===== src/rtl/seq_divider_ctrl_if.sv =====
// seq_divider_ctrl_if: operand/result bundle between a divide requester and seq_divider_ctrl.
// Signals: start, dividend, divisor (requester -> divider);
//          busy, done, quotient, remainder, div_by_zero (divider -> requester).
// master = requester side, slave = divider side.
interface seq_divider_ctrl_if #(
  parameter int WIDTH = 4
);
  logic             start;
  logic [WIDTH-1:0] dividend;
  logic [WIDTH-1:0] divisor;
  logic             busy;
  logic             done;
  logic [WIDTH-1:0] quotient;
  logic [WIDTH-1:0] remainder;
  logic             div_by_zero;

  modport master (
    output start, dividend, divisor,
    input  busy, done, quotient, remainder, div_by_zero
  );

  modport slave (
    input  start, dividend, divisor,
    output busy, done, quotient, remainder, div_by_zero
  );
endinterface


===== src/rtl/seq_divider_ctrl.sv =====
// seq_divider_ctrl: unsigned restoring divider, one trial subtraction (borrow-out decides) per clock.
// Latency: WIDTH edges from accepted start to done; divide-by-zero (and, with
//          SEQ_DIV_EARLY_EXIT_EN defined, dividend<=divisor) goes straight to DONE.
// Backpressure: none; start is only sampled in IDLE, requests while busy are dropped.
// Ports: clk, rst_n (synchronous, active-low); bus (seq_divider_ctrl_if.slave) carries
//        start/dividend/divisor in and busy/done/quotient/remainder/div_by_zero out.
// Optional feature macro: SEQ_DIV_EARLY_EXIT_EN.
module seq_divider_ctrl #(
  parameter int WIDTH = 4
) (
  input  logic              clk,
  input  logic              rst_n,
  seq_divider_ctrl_if.slave bus
);
  localparam int CW = $clog2(WIDTH + 1);

  typedef enum logic [1:0] {
    ST_IDLE = 2'd0,
    ST_CALC = 2'd1,
    ST_DONE = 2'd2
  } state_t;

  state_t           state;
  state_t           state_nxt;

  logic [WIDTH:0]   r_rem;     // partial remainder
  logic [WIDTH-1:0] q_reg;     // dividend shifting out / quotient shifting in
  logic [WIDTH-1:0] d_reg;     // captured divisor
  logic [CW-1:0]    cnt;

  logic [WIDTH-1:0] quotient_q;
  logic [WIDTH-1:0] remainder_q;
  logic             dz_q;

  // Subtractor operands: A = shifted partial remainder, B = divisor, b_in = 0.
  logic [WIDTH:0]   sub_a;
  logic [WIDTH:0]   sub_b;
  logic             sub_bin;
  logic [WIDTH:0]   sub_diff;
  logic             sub_bout;
  logic [WIDTH:0]   r_next;
  logic [WIDTH-1:0] q_next;

  // R < D always holds, so the partial remainder MSB never reaches the shift.
  logic             r_msb_unused;
  assign r_msb_unused = r_rem[WIDTH];

  assign sub_a   = {r_rem[WIDTH-1:0], q_reg[WIDTH-1]};
  assign sub_b   = {1'b0, d_reg};
  assign sub_bin = 1'b0;
  assign {sub_bout, sub_diff} = {1'b0, sub_a} - {1'b0, sub_b} - {{(WIDTH + 1){1'b0}}, sub_bin};

  // Borrow-out set means the trial went negative: restore and shift in a 0.
  assign r_next = sub_bout ? sub_a : sub_diff;
  assign q_next = {q_reg[WIDTH-2:0], ~sub_bout};

  // State register
  always_ff @(posedge clk) begin
    if (!rst_n) begin
      state <= ST_IDLE;
    end else begin
      state <= state_nxt;
    end
  end

  // Next-state logic
  always_comb begin
    state_nxt = state;
    case (state)
      ST_IDLE: begin
        if (bus.start) begin
          if (bus.divisor == '0) begin
            state_nxt = ST_DONE;
          end else begin
`ifdef SEQ_DIV_EARLY_EXIT_EN
            if (bus.dividend <= bus.divisor) begin
              state_nxt = ST_DONE;
            end else begin
              state_nxt = ST_CALC;
            end
`else
            state_nxt = ST_CALC;
`endif
          end
        end
      end
      ST_CALC: begin
        if (cnt == CW'(1)) begin
          state_nxt = ST_DONE;
        end
      end
      ST_DONE: state_nxt = ST_IDLE;
      default: state_nxt = ST_IDLE;
    endcase
  end

  // Output logic
  always_comb begin
    bus.busy = 1'b0;
    bus.done = 1'b0;
    case (state)
      ST_CALC: bus.busy = 1'b1;
      ST_DONE: begin
        bus.busy = 1'b1;
        bus.done = 1'b1;
      end
      default: ;
    endcase
  end

  assign bus.quotient    = quotient_q;
  assign bus.remainder   = remainder_q;
  assign bus.div_by_zero = dz_q;

  // Datapath and result registers
  always_ff @(posedge clk) begin
    if (!rst_n) begin
      r_rem       <= '0;
      q_reg       <= '0;
      d_reg       <= '0;
      cnt         <= '0;
      quotient_q  <= '0;
      remainder_q <= '0;
      dz_q        <= 1'b0;
    end else begin
      case (state)
        ST_IDLE: begin
          if (bus.start) begin
            if (bus.divisor == '0) begin
              quotient_q  <= '1;
              remainder_q <= bus.dividend;
              dz_q        <= 1'b1;
            end else begin
`ifdef SEQ_DIV_EARLY_EXIT_EN
              if (bus.dividend < bus.divisor) begin
                quotient_q  <= '0;
                remainder_q <= bus.dividend;
                dz_q        <= 1'b0;
              end else if (bus.dividend == bus.divisor) begin
                quotient_q  <= WIDTH'(1);
                remainder_q <= '0;
                dz_q        <= 1'b0;
              end else begin
                r_rem <= '0;
                q_reg <= bus.dividend;
                d_reg <= bus.divisor;
                cnt   <= CW'(WIDTH);
              end
`else
              r_rem <= '0;
              q_reg <= bus.dividend;
              d_reg <= bus.divisor;
              cnt   <= CW'(WIDTH);
`endif
            end
          end
        end
        ST_CALC: begin
          r_rem <= r_next;
          q_reg <= q_next;
          cnt   <= cnt - CW'(1);
          if (cnt == CW'(1)) begin
            quotient_q  <= q_next;
            remainder_q <= r_next[WIDTH-1:0];
            dz_q        <= 1'b0;
          end
        end
        default: ;
      endcase
    end
  end
endmodule


===== src/flat_wrapper.sv =====
// flat-port wrapper written by rule: the top's interface ports become plain ports
module seq_divider_ctrl_flat 
#(
  parameter int WIDTH = 4
)
  (clk, rst_n, bus_start, bus_dividend, bus_divisor, bus_busy, bus_done, bus_quotient, bus_remainder, bus_div_by_zero);
  seq_divider_ctrl_if #(.WIDTH(WIDTH)) bus_i ();
  input  logic clk;
  input  logic rst_n;
  input wire logic [$bits(bus_i.start)-1:0] bus_start;
  input wire logic [$bits(bus_i.dividend)-1:0] bus_dividend;
  input wire logic [$bits(bus_i.divisor)-1:0] bus_divisor;
  output wire logic [$bits(bus_i.busy)-1:0] bus_busy;
  output wire logic [$bits(bus_i.done)-1:0] bus_done;
  output wire logic [$bits(bus_i.quotient)-1:0] bus_quotient;
  output wire logic [$bits(bus_i.remainder)-1:0] bus_remainder;
  output wire logic [$bits(bus_i.div_by_zero)-1:0] bus_div_by_zero;
  assign bus_i.start = bus_start;
  assign bus_i.dividend = bus_dividend;
  assign bus_i.divisor = bus_divisor;
  assign bus_busy = bus_i.busy;
  assign bus_done = bus_i.done;
  assign bus_quotient = bus_i.quotient;
  assign bus_remainder = bus_i.remainder;
  assign bus_div_by_zero = bus_i.div_by_zero;
  seq_divider_ctrl #(.WIDTH(WIDTH)) u_core (.clk(clk), .rst_n(rst_n), .bus(bus_i));
endmodule

===== config.mk =====
export PLATFORM = asap7
export DESIGN_NAME = seq_divider_ctrl_flat
export DESIGN_NICKNAME = d
export VERILOG_FILES = /design/src/rtl/seq_divider_ctrl_if.sv /design/src/rtl/seq_divider_ctrl.sv /design/src/flat_wrapper.sv
export SDC_FILE = /design/constraint.sdc
export NUM_CORES = 1
export LEC_CHECK = 0
export BUFFER_PORTS_ARGS = -buffer_cell BUFx4_ASAP7_75t_R
export CAP_MARGIN = 20
export CORE_MARGIN = 1
export CORE_UTILIZATION = 57
export CORNER = BC
export DETAILED_ROUTE_END_ITERATION = 10
export GPL_TIMING_DRIVEN = 0
export PLACE_DENSITY = 0.8
export SYNTH_ARGS = -nofsm -noshare
export SYNTH_HDL_FRONTEND = slang
export SYNTH_SLANG_ARGS = --single-unit

===== constraint.sdc =====
# times in ps, capacitances in fF
create_clock -name clk -period 260 [get_ports clk]
set_input_delay 13 -clock clk [delete_from_list [all_inputs] [get_ports clk]]
set_output_delay 13 -clock clk [all_outputs]
set_load 3 [all_outputs]

After elaboration in Yosys (flattened, before gate mapping)
Index checks and enable logic that the tools add are counted.
Storage, ports and cells
  register bits: 26
  input port bits: 11
  word-level logic and storage cells: 55
Cells by class
  add/subtract/negate cells: 2
  eq/ne operators: 7
  multiplexer cells: 28
  bitwise logic cells: 2
  reduce and logical (&&, ||, !) cells: 8
Operators by type and width (number)
  4-bit 2-to-1 mux: 11
  4-bit one-hot mux with 2 select lines: 4
  2-bit 2-to-1 mux: 3
  3-bit 2-to-1 mux: 2
  3-bit one-hot mux with 2 select lines: 1
  3-bit AND reduction: 2
  5-bit by 4-bit subtractor with 6-bit output: 1
  1-bit 2-to-1 mux: 5
  4-bit zero test: 1
  2-bit by 1-bit != test with 1-bit output, second input constant: 2
  2-bit != test, second input constant: 2
  2-bit one-hot mux with 2 select lines: 1
  4-bit AND reduction: 1
  3-bit by 1-bit == test with 1-bit output, second input constant: 1
  3-bit by 1-bit subtractor with 3-bit output, second input constant: 1
  2-bit by 1-bit == test with 1-bit output, second input constant: 1
  2-bit == test, second input constant: 1
  2-bit zero test: 1
  1-bit inverter: 2
  1-bit one-hot mux with 2 select lines: 1
  2-bit AND reduction: 1
  2-bit nonzero test: 1
  2-bit OR reduction: 1

Logic depth before layout (Yosys ltp)
Gate-level depths: netlist of run 1.
  depth after elaboration: 4
  depth in mapped cells: 10
  depth with buffers taken out: 10

Worst setup path before layout of run 1
Ideal clock, no wire load.
  path kind: reg2reg
  start point: register u_core.d_reg[0]
  end point: register u_core.r_rem[2]
  arrival: 204.1 ps
  data required time: 244.9 ps
  slack: 40.9 ps
  cell stages (with the launch flop): 11
  cells stage by stage: DFFHQNx1 > INVx1 > AND2x2 > INVx1 > FAx1 > XNOR2x2 > XNOR2x2 > OR2x2 > AO21x1 > AOI21x1 > OA21x2
Between the ends
  cells in the longest elaborated chain, start to end: 3
RTL lines
  from (decl): RTL line seq_divider_ctrl.sv:28  | logic [WIDTH-1:0] d_reg;
  from (signal assigned): RTL line seq_divider_ctrl.sv:152  | d_reg <= bus.divisor;
  5-bit by 4-bit subtractor with 6-bit output: RTL line seq_divider_ctrl.sv:51  | assign {sub_bout, sub_diff} = {1'b0, sub_a} - {1'b0, sub_b} - {{(WIDTH + 1){1'b0}}, sub_bin};
  4-bit 2-to-1 mux: RTL line seq_divider_ctrl.sv:54  | assign r_next = sub_bout ? sub_a : sub_diff;
  4-bit one-hot mux with 2 select lines: RTL line seq_divider_ctrl.sv:126  | case (state)
  to (signal assigned): RTL line seq_divider_ctrl.sv:159  | r_rem <= r_next;
  to (decl): RTL line seq_divider_ctrl.sv:26  | logic [WIDTH:0] r_rem;
No other way between the ends.
A chain may end at the register's enable or synchronous reset.

Worst setup path after layout of run 1
  start point: register u_core.d_reg[0]
  end point: register u_core.remainder_q[2] (netlist: u_core.bus.remainder[2])
Between the ends
  cells in the longest elaborated chain, start to end: 4
RTL lines
  5-bit by 4-bit subtractor with 6-bit output: RTL line seq_divider_ctrl.sv:51
  4-bit 2-to-1 mux: RTL line seq_divider_ctrl.sv:54
  4-bit 2-to-1 mux: RTL line seq_divider_ctrl.sv:162  | if (cnt == CW'(1)) begin
  4-bit one-hot mux with 2 select lines: RTL line seq_divider_ctrl.sv:126
  to (signal assigned): RTL line seq_divider_ctrl.sv:131  | remainder_q <= bus.dividend;
  to (signal assigned): RTL line seq_divider_ctrl.sv:164  | remainder_q <= r_next[WIDTH-1:0];
  to (decl): RTL line seq_divider_ctrl.sv:32  | logic [WIDTH-1:0] remainder_q;
No other way between the ends. The select of a mux whose other input is x is not followed.

==> results.sh, run 1 <==
export IMPL_final_nets=203
export IMPL_drtPass1Iterations=4
export IMPL_tritoncts="built"
export IMPL_finalInstanceArea_um2=25.1
export IMPL_fillers=190
export IMPL_cp_cell_sequence="INVx1, AND2x2, INVx1, FAx1, XNOR2x2, XNOR2x2, OR2x2, AO21x1, AOI21x1, AO22x2"
export IMPL_syn2layout_area_growth_pct=17.6
export IMPL_drive_above_1_share_pct=43.2
export IMPL_post_drt_wl_per_cell_um=1.57
export IMPL_wl_m4_um=30
export IMPL_cts_resized=0
export IMPL_avgSynthCellArea_um2=0.129
export IMPL_htree_levels=1
export IMPL_grt_pass1_vias=1382
export IMPL_hold_depth=3
export IMPL_ys_seq_area_share_pct=35.5
export IMPL_dp_hpwl_um=291
export IMPL_core_rowCount=22
export IMPL_grt_overflow=0
export IMPL_setup_worst_path_end_class="flop"
export IMPL_clkTransAtPathRegs_ps=33
export IMPL_cts_buffer_depth=2
export IMPL_diodes=0
export IMPL_synth_seq_cells=26
export IMPL_cts_buffers=3
export IMPL_p_leak_nw=16.0
export IMPL_grt_pass1_wl_um=609
export IMPL_synth_distinct_cells=28
export IMPL_fin_skew_ps=3.94
export IMPL_initial_core_util_pct=59.4
export IMPL_post_route_period_util_pct=87.9
export IMPL_final_antenna_net_count=0
export IMPL_dpl_instance_area_um2=24.8
export IMPL_crit_family="XOR/XNOR gates"
export IMPL_powerDensity_mw_per_mm2=17400
export IMPL_drc=0
export IMPL_max_slew_worst_pin_slew_ps=49.4
export IMPL_min_from="rst_n"
export IMPL_synth_area_um2=21.3
export IMPL_final_setup_tns_ps=0
export IMPL_timing_fmax_mhz=4370
export IMPL_critPathMaxStageDelay_ps=49
export IMPL_holdBufCountCts=0
export IMPL_clkSinkCount=26
export IMPL_drt_wl_total_um=367
export IMPL_reg2reg_from="u_core.d_reg[0]"
export IMPL_final_cell_mix="26 x DFFHQNx1, 21 x INVx1, 21 x BUFx4, 15 x NAND2x1, 14 x OA211x2"
export IMPL_dr_total_vias=1491
export IMPL_m2_length_um=146
export IMPL_vdd_ir_drop_max_v=0.00490
export IMPL_reg2reg_slack_ps=31
export IMPL_worst_endpoint_required_ps=291
export IMPL_post_cts_repair_setup_buffers=0
export IMPL_netlist_instances=165
export IMPL_drtIter0Drc=37
export IMPL_crit_arrival_ps=259
export IMPL_reg2regPathDepth=10
export IMPL_max_slew_margin_pct=84.6
export IMPL_place_gp_congestion=0.500
export IMPL_core_area_um2=35.9
export IMPL_synth_area_top_cells="DFFHQNx1 36%, OA211x2 7.7%, NAND2x1 6.2%"
export IMPL_cp_slowest_cell="DFFHQNx1"
export IMPL_worstPathMaxFanout=4
export IMPL_yosys_area_top_type="DFFHQNx1"
export IMPL_grt_max_degree=15
export IMPL_final_setup_viol_count=0
export IMPL_rsz0062_at_grt="no"
export IMPL_startpoint_type="flop"
export IMPL_cts_root_buffer="BUFx2"
export IMPL_die_area_um2=65.9
export IMPL_synth_top_area_share_pct=35.5
export IMPL_wl_m3_um=178
export IMPL_critPathBufInv=2
export IMPL_synth_fp_nets=177
export IMPL_die_x_um=8.12
export IMPL_grt_total_usage_pct=7.18
export IMPL_insertion_delay_ps=38
export IMPL_die_y_um=8.12
export IMPL_routed_via_density=6.37
export IMPL_power_uw=437
export IMPL_r2r_end="u_core.bus.remainder[2]"
export IMPL_cap_violations=0
export IMPL_outcome="complete, no violations"
export IMPL_worst_hold_path_endpoint="u_core.bus.quotient[2]"
export IMPL_maxSlewViolCount=0
export IMPL_layout_commonest_cell="DFFHQNx1"
export IMPL_final_hold_viol_count=0
export IMPL_yosys_warnings=1
export IMPL_io_pins=22
export IMPL_hold_path_class="in -> reg"
export IMPL_crit_type="reg -> reg"
export IMPL_fin_crit_ps=229
export IMPL_io_buffers=21
-- how the worst max path moves through the flow --
stage                     from                       to  slack [ps]  cells past startpoint
4_1_cts        u_core.d_reg[0]  u_core.bus.remainder[2]          30                     10
3_3_place_gp   u_core.d_reg[0]  u_core.bus.remainder[2]          34                     10
5_1_grt        u_core.d_reg[0]  u_core.bus.remainder[2]          24                     10
6_report       u_core.d_reg[0]  u_core.bus.remainder[2]          31                     10
2_1_floorplan  u_core.d_reg[0]          u_core.r_rem[2]          41                     10
3_5_place_dp   u_core.d_reg[0]  u_core.bus.remainder[2]          30                     10
-- report_power, final --
part	internal [mW]	leakage (nW)	switching [mW]	total, mW
combinational	0.0912	11.6	0.0788	0.170
sequential	0.178	4.21	0.0173	0.196
clock	0.0251	0.217	0.0464	0.0715
-- Yosys cell counts --
master / n
OR3x1: 4
NOR3x1: 1
AOI211x1: 4
FAx1: 1
AO21x1: 10
AOI21x1: 4
OR4x1: 2
INVx1: 21
AND3x1: 4
BUFx6f: 3
NOR2x1: 5
AND5x1: 3
XNOR2x1: 2
OR2x2: 7
OA21x2: 12
INVx2: 2
BUFx2: 3
DFFHQNx1: 26
OAI21x1: 4
BUFx12f: 1
OA31x2: 2
AND3x2: 2
AND2x2: 8
AO221x1: 2
XNOR2x2: 2
AO22x2: 1
OA211x2: 14
NAND2x1: 15
-- layer usage --
layer	up-vias	global-route usage (%)	part of all wire, %
M7	-	0	0
M2	779	16.2	40
M6	0	0	0
M3	89	14.4	49
M4	12	1.81	8.2
M1	611	-	-
M5	0	2.62	3.3
-- final cells by class --
type | instances | area [um2] | share of cell area [%]
Buffer | 7 | 0.919 | 3.66
Clock buffer | 4 | 0.335 | 1.34
Inverter | 23 | 1.04 | 4.13
Multi-Input combinational cell | 109 | 11.8 | 47.0
Sequential cell | 26 | 7.58 | 30.2
Tap cell | 44 | 1.28 | 5.11
Timing Repair Buffer | 21 | 2.14 | 8.54
-- through the flow --
stage / std cells / hold slack (ps) / utilization, % / setup WS, ps
6_report: 234 / 4.07 / 69.8 / 31.3
3_3_place_gp: 230 / 43.3 / 68.9 / 33.7
4_1_cts: 234 / 4.28 / 69.8 / 30.1
3_5_place_dp: 230 / 42.5 / 68.9 / 30.4
2_1_floorplan: 165 / 24.7 / - / 40.9
5_1_grt: 234 / 4.72 / 69.8 / 24.4
-- logic make-up after synthesis --
logic type      Yosys count  share of synthesized area [%]
fa+ha+maj                 1                          0.957
flops                    26                           35.5
xor+xnor                  4                           3.14
compound gates           53                           29.3
simple gates             51                           21.9
buf+inv                  30                           9.16
-- worst min-delay path: stages --
cell	delay, ps
BUFx4	16
INVx1	17
AOI21x1	9
Note: power is estimated with default switching activity, not from simulation.
==> inputs of run 2 (changes only) <==
--- a/config.mk
+++ b/config.mk
@@ -13,6 +13,7 @@
 export DETAILED_ROUTE_END_ITERATION = 10
 export GPL_TIMING_DRIVEN = 0
 export PLACE_DENSITY = 0.8
+export RECOVER_POWER = 100
 export SYNTH_ARGS = -nofsm -noshare
 export SYNTH_HDL_FRONTEND = slang
 export SYNTH_SLANG_ARGS = --single-unit
==> run 2 against run 1 <==
  * Combinational power decreased by 4%
  * Sequential share of layout area increased by 0.52 points
  * Non-clock buffer count unchanged
  * Clock power about the same
  * Largest cell class unchanged
  * Critical path depth decreased by 2
  * Core utilization decreased by 1.2 points
  * Final area decreased by 1.7%
  * Worst setup slack got worse by 6.3 ps
  * Power decreased by 1.7%
==> results.sh, run 2 (synthesis gave the netlist of run 1 again) <==
export IMPL_outcome="complete, no violations"
export IMPL_cts_buffers=3
export IMPL_cp_cell_sequence="INVx1, AND2x2, OA21x2, OR3x1, BUFx2, BUFx2, NAND2x1, OA211x2"
export IMPL_clkTransAtPathRegs_ps=33
export IMPL_dp_hpwl_um=291
export IMPL_fin_crit_ps=235
export IMPL_final_nets=203
export IMPL_crit_arrival_ps=264
export IMPL_drive_above_1_share_pct=42.6
export IMPL_cap_violations=0
export IMPL_grt_max_degree=15
export IMPL_final_setup_viol_count=0
export IMPL_post_drt_wl_per_cell_um=1.57
export IMPL_final_setup_tns_ps=0
export IMPL_vdd_ir_drop_max_v=0.00489
export IMPL_routed_via_density=6.39
export IMPL_startpoint_type="flop"
export IMPL_final_antenna_net_count=0
export IMPL_die_x_um=8.12
export IMPL_cp_depth=8
export IMPL_place_gp_congestion=0.500
export IMPL_critPathBufInv=3
export IMPL_tritoncts="built"
export IMPL_holdBufCountCts=0
export IMPL_crit_type="reg -> reg"
export IMPL_fin_cells=234
export IMPL_hold_depth=3
export IMPL_grt_overflow=0
export IMPL_drtIter0Drc=34
export IMPL_drt_wl_total_um=367
export IMPL_timing_fmax_mhz=4260
export IMPL_dr_total_vias=1495
export IMPL_max_slew_worst_pin_slew_ps=49.6
export IMPL_drc=0
export IMPL_p_leak_nw=15.2
export IMPL_cts_buffer_depth=2
export IMPL_layout_commonest_cell="DFFHQNx1"
export IMPL_grt_pass1_vias=1382
export IMPL_worst_endpoint_required_ps=289
export IMPL_drtPass1Iterations=4
export IMPL_syn2layout_area_growth_pct=15.7
export IMPL_hold_path_class="in -> reg"
export IMPL_io_pins=22
export IMPL_final_hold_viol_count=0
export IMPL_initial_core_util_pct=59.4
export IMPL_crit_top_cell="BUFx2"
export IMPL_maxSlewViolCount=0
export IMPL_grt_total_usage_pct=7.18
export IMPL_dp_slack_ps=30.4
export IMPL_critPathMaxStageDelay_ps=51
export IMPL_setup_ws_ps=25.0
export IMPL_cts_resized=0
export IMPL_insertion_delay_ps=38
export IMPL_worstPathMaxFanout=10
export IMPL_htree_levels=1
export IMPL_io_buffers=21
export IMPL_max_slew_margin_pct=84.5
export IMPL_cts_root_buffer="BUFx2"
export IMPL_core_rowCount=22
export IMPL_post_route_period_util_pct=90.4
export IMPL_final_cell_mix="26 x DFFHQNx1, 22 x INVx1, 21 x BUFx4, 15 x NAND2x1, 14 x OA211x2"
export IMPL_cp_slowest_cell="DFFHQNx1"
export IMPL_core_area_um2=35.9
export IMPL_dp_cells=230
export IMPL_setup_worst_path_end_class="flop"
export IMPL_die_y_um=8.12
export IMPL_powerDensity_mw_per_mm2=17400
export IMPL_grt_pass1_wl_um=609
export IMPL_final_util_pct=68.7
export IMPL_rsz0062_at_grt="no"
export IMPL_post_cts_repair_setup_buffers=0
export IMPL_reg2regPathDepth=8
export IMPL_crit_family="buffers and inverters"
export IMPL_diodes=0
export IMPL_die_area_um2=65.9
export IMPL_clkSinkCount=26
export IMPL_fin_skew_ps=3.79
-- run 2: worst paths after layout --
check / startpoint / end / slack (ps)
max: u_core.state[0] / u_core.bus.remainder[3] / 25
min: rst_n / u_core.bus.quotient[2] / 4
max reg2reg: u_core.state[0] / u_core.bus.remainder[3] / 25
min reg2reg: u_core.q_reg[2] / u_core.q_reg[2] / 45
-- run 2: cell type report --
class                           count  area, um2
Timing Repair Buffer               21       2.14
Fill cell                         193       11.3
Inverter                           23       1.02
Clock buffer                        4      0.335
Buffer                              7      0.510
Tap cell                           44       1.28
Sequential cell                    26       7.58
Multi-Input combinational cell    109       11.8
-- run 2: metal layers --
metal  wire [um]  GRT usage (%)  up-vias
M5            12           2.62        0
M3           180           14.4       84
M7             0              0        -
M1             -              -      611
M6             0              0        0
M2           144           16.2      788
M4            30           1.81       12
-- run 2: power by group --
part           internal (mW)  switching [mW]  total, mW  leakage (nW)
registers              0.178          0.0170      0.195          4.21
logic                 0.0850          0.0776      0.163          10.8
clock network         0.0251          0.0465     0.0716         0.217
-- run 2: stage by stage --
step | power [mW] | hold slack, ps | instance area, um2
6_report | 0.430 | 4.19 | 24.7
5_1_grt | 0.441 | 4.73 | 24.7
4_1_cts | 0.437 | 4.28 | 25.1
3_5_place_dp | 0.371 | 42.5 | 24.8
3_3_place_gp | 0.369 | 43.3 | 24.8
2_1_floorplan | 0.339 | 24.7 | 21.3
-- run 2: worst register-to-register path, stage by stage (launching register included) --
cell and delay [ps]:
DFFHQNx1 51, INVx1 22, AND2x2 28, OA21x2 18
OR3x1 20, BUFx2 23, BUFx2 32, NAND2x1 12
OA211x2 20
==> inputs of run 3 (changes only) <==
--- a/config.mk
+++ b/config.mk
@@ -5,6 +5,7 @@
 export SDC_FILE = /design/constraint.sdc
 export NUM_CORES = 1
 export LEC_CHECK = 0
+export ABC_AREA = 1
 export BUFFER_PORTS_ARGS = -buffer_cell BUFx4_ASAP7_75t_R
 export CAP_MARGIN = 20
 export CORE_MARGIN = 1
@@ -14,6 +15,7 @@
 export GPL_TIMING_DRIVEN = 0
 export PLACE_DENSITY = 0.8
 export RECOVER_POWER = 100
+export REMOVE_ABC_BUFFERS = 1
 export SYNTH_ARGS = -nofsm -noshare
 export SYNTH_HDL_FRONTEND = slang
 export SYNTH_SLANG_ARGS = --single-unit
==> run 3 against run 2 <==
  * Clock skew down 0.41 ps
  * Sequential cell count is the same
  * Combinational power rose by 5%
  * First-iteration DRC count down 38%
  * Synthesized cell count increased by 7.9%
  * Highest routed layer unchanged
  * Area after synthesis up 1.8%
  * Largest cell class unchanged
  * Clock power is essentially flat
==> results.sh, run 3 <==
export IMPL_crit_arrival_ps=254
export IMPL_worst_endpoint_required_ps=288
export IMPL_synthAdderAreaFrac_pct=0.940
export IMPL_grt_pass1_vias=1430
export IMPL_synth_area_top_cells="DFFHQNx1 35%, AOI21x1 13%, NAND2x1 8.1%"
export IMPL_finalInstanceArea_um2=25.5
export IMPL_drtIter0Drc=21
export IMPL_dr_total_vias=1439
export IMPL_dpl_instance_area_um2=24.8
export IMPL_fin_cells=249
export IMPL_cp_cell_sequence="INVx4, NOR2x2, INVx6, AO21x1, NAND2x2, NOR2x2, AND2x2, AOI21x1"
export IMPL_drtPass1Iterations=2
export IMPL_outcome="complete, no violations"
export IMPL_async_flop_share_pct=0
export IMPL_vdd_ir_drop_max_v=0.00492
export IMPL_die_area_um2=66.8
export IMPL_fin_crit_ps=226
export IMPL_dp_cells=239
export IMPL_drc=0
export IMPL_drive_above_1_share_pct=30.7
export IMPL_core_rowCount=22
export IMPL_clkSinkCount=26
export IMPL_die_y_um=8.17
export IMPL_synth_compound_area_share_pct=31.3
export IMPL_synth_comb_area_leader="compound AO/OA/AOI/OAI gates"
export IMPL_grt_overflow=0
export IMPL_max_slew_worst_pin_slew_ps=118
export IMPL_final_setup_tns_ps=0
export IMPL_yosys_warnings=1
export IMPL_clkTransAtPathRegs_ps=32
export IMPL_synth_area_um2=21.7
export IMPL_yosysMostFrequentCell="INVx1"
export IMPL_synth_seq_cells=26
export IMPL_layout_commonest_cell="INVx1"
export IMPL_critPathMaxStageDelay_ps=59
export IMPL_synth_simple_gate_area_share_pct=21.4
export IMPL_ys_seq_area_share_pct=34.9
export IMPL_setup_worst_path_end_class="flop"
export IMPL_grt_total_usage_pct=6.73
export IMPL_crit_top_cell="NOR2x2"
export IMPL_tritoncts="built"
export IMPL_final_antenna_net_count=0
export IMPL_synth_top_cells_by_count="29 x INVx1, 26 x DFFHQNx1, 24 x AOI21x1"
export IMPL_powerDensity_mw_per_mm2=17100
export IMPL_wl_m4_um=19
export IMPL_hold_slack_ps=4.87
export IMPL_cts_root_buffer="BUFx2"
export IMPL_crit_type="reg -> reg"
export IMPL_synthFlopType="DFFHQNx1"
export IMPL_max_slew_margin_pct=63.3
export IMPL_diodes=0
export IMPL_initial_core_util_pct=59.9
export IMPL_final_nets=218
export IMPL_cap_violations=0
export IMPL_drt_wl_total_um=331
export IMPL_synth_top_area_share_pct=34.9
export IMPL_setup_ws_ps=33.9
export IMPL_yosys_area_top_type="DFFHQNx1"
export IMPL_htree_levels=1
export IMPL_cts_buffer_depth=2
export IMPL_final_hold_viol_count=0
export IMPL_power_uw=437
export IMPL_synth_xor_area_share_pct=2.95
export IMPL_core_area_um2=36.2
export IMPL_dp_slack_ps=44.7
export IMPL_maxSlewViolCount=0
export IMPL_syn2layout_area_growth_pct=17.6
export IMPL_fillers=213
export IMPL_post_drt_wl_per_cell_um=1.33
export IMPL_dp_hpwl_um=270
export IMPL_hold_path_class="in -> reg"
export IMPL_insertion_delay_ps=37
export IMPL_grt_max_degree=16
export IMPL_synth_distinct_cells=25
export IMPL_timing_fmax_mhz=4420
export IMPL_final_setup_viol_count=0
export IMPL_worstPathMaxFanout=13
export IMPL_netlist_instances=178
export IMPL_avgSynthCellArea_um2=0.122
export IMPL_cts_buffers=3
export IMPL_io_pins=22
export IMPL_top_layer="M5"
export IMPL_die_x_um=8.17
export IMPL_cts_resized=0
export IMPL_fin_skew_ps=3.38
export IMPL_io_buffers=21
export IMPL_routed_via_density=5.78
export IMPL_p_leak_nw=14.9
export IMPL_grt_pass1_wl_um=595
export IMPL_m2_length_um=135
export IMPL_cp_slowest_cell="DFFHQNx1"
export IMPL_rsz0062_at_grt="no"
export IMPL_reg2reg_slack_ps=34
export IMPL_startpoint_type="flop"
export IMPL_place_gp_congestion=0.480
export IMPL_final_cell_mix="29 x INVx1, 26 x DFFHQNx1, 24 x AOI21x1, 21 x BUFx4, 20 x NAND2x1"
export IMPL_final_util_pct=70.5
export IMPL_wl_m3_um=164
export IMPL_post_route_period_util_pct=87.0
run 3: changes by cell type after synthesis, moves of 4 or more:
cell | previous run | this run
OR3x1 | 4 | 0
NOR2x1 | 5 | 18
NAND2x1 | 15 | 20
OA211x2 | 14 | 1
OR2x2 | 7 | 1
INVx1 | 21 | 29
AND2x2 | 8 | 4
AOI21x1 | 4 | 24
OA21x2 | 12 | 16
OAI21x1 | 4 | 11
run 3: worst paths after layout:
path,depth (start not counted),to,from
max reg2reg,8,u_core.bus.remainder[1],u_core.state[1]
max,8,u_core.bus.remainder[1],u_core.state[1]
min,3,u_core.d_reg[3],bus_divisor[3]
min reg2reg,3,u_core.bus.remainder[2],u_core.bus.remainder[2]
run 3: timing repair:
action | CTS | global route
hold endpoints to repair | 11 | 0
setup buffers | 0 | 0
hold buffers | 6 | 0
run 3: where the power goes:
group          leakage, nW  internal (mW)  total, mW  switching (mW)
sequential            4.22          0.178      0.194          0.0157
clock                0.217         0.0251     0.0715          0.0464
combinational         10.4         0.0754      0.171          0.0959
run 3: kinds of logic (layout without fill, tap and decap cells):
kind of cell | Yosys count | count (layout)
xor gates and xnor gates | 4 | 4
DFF | 26 | 26
buffers and inverters | 35 | 62
and+or+nand+nor | 50 | 50
AOI/OAI and AO/OA | 62 | 62
adders and majority gates | 1 | 1
run 3: metal layers:
| layer | vias up | track usage [%] |
|---|---|---|
| M7 | - | 0 |
| M6 | 0 | 0 |
| M5 | 0 | 2.14 |
| M4 | 14 | 1.80 |
| M3 | 53 | 13.8 |
| M2 | 755 | 14.9 |
| M1 | 617 | - |
run 3: cell type report:
class                   instances  area (um2)  area share, %
flip-flops and latches         26        7.58           29.7
inverters                      31        1.47           5.76
clock buffers                   4       0.335           1.31
repair buffers                 27        2.58           10.1
multi-input cells             117        12.3           48.1
well taps                      44        1.28           5.02
run 3: critical path, delay by kind of cell (launching register included):
kind / cells / cell delay, ps
simple gates: 4 / 87
compound gates: 2 / 37
flops: 1 / 59
buf+inv: 2 / 24
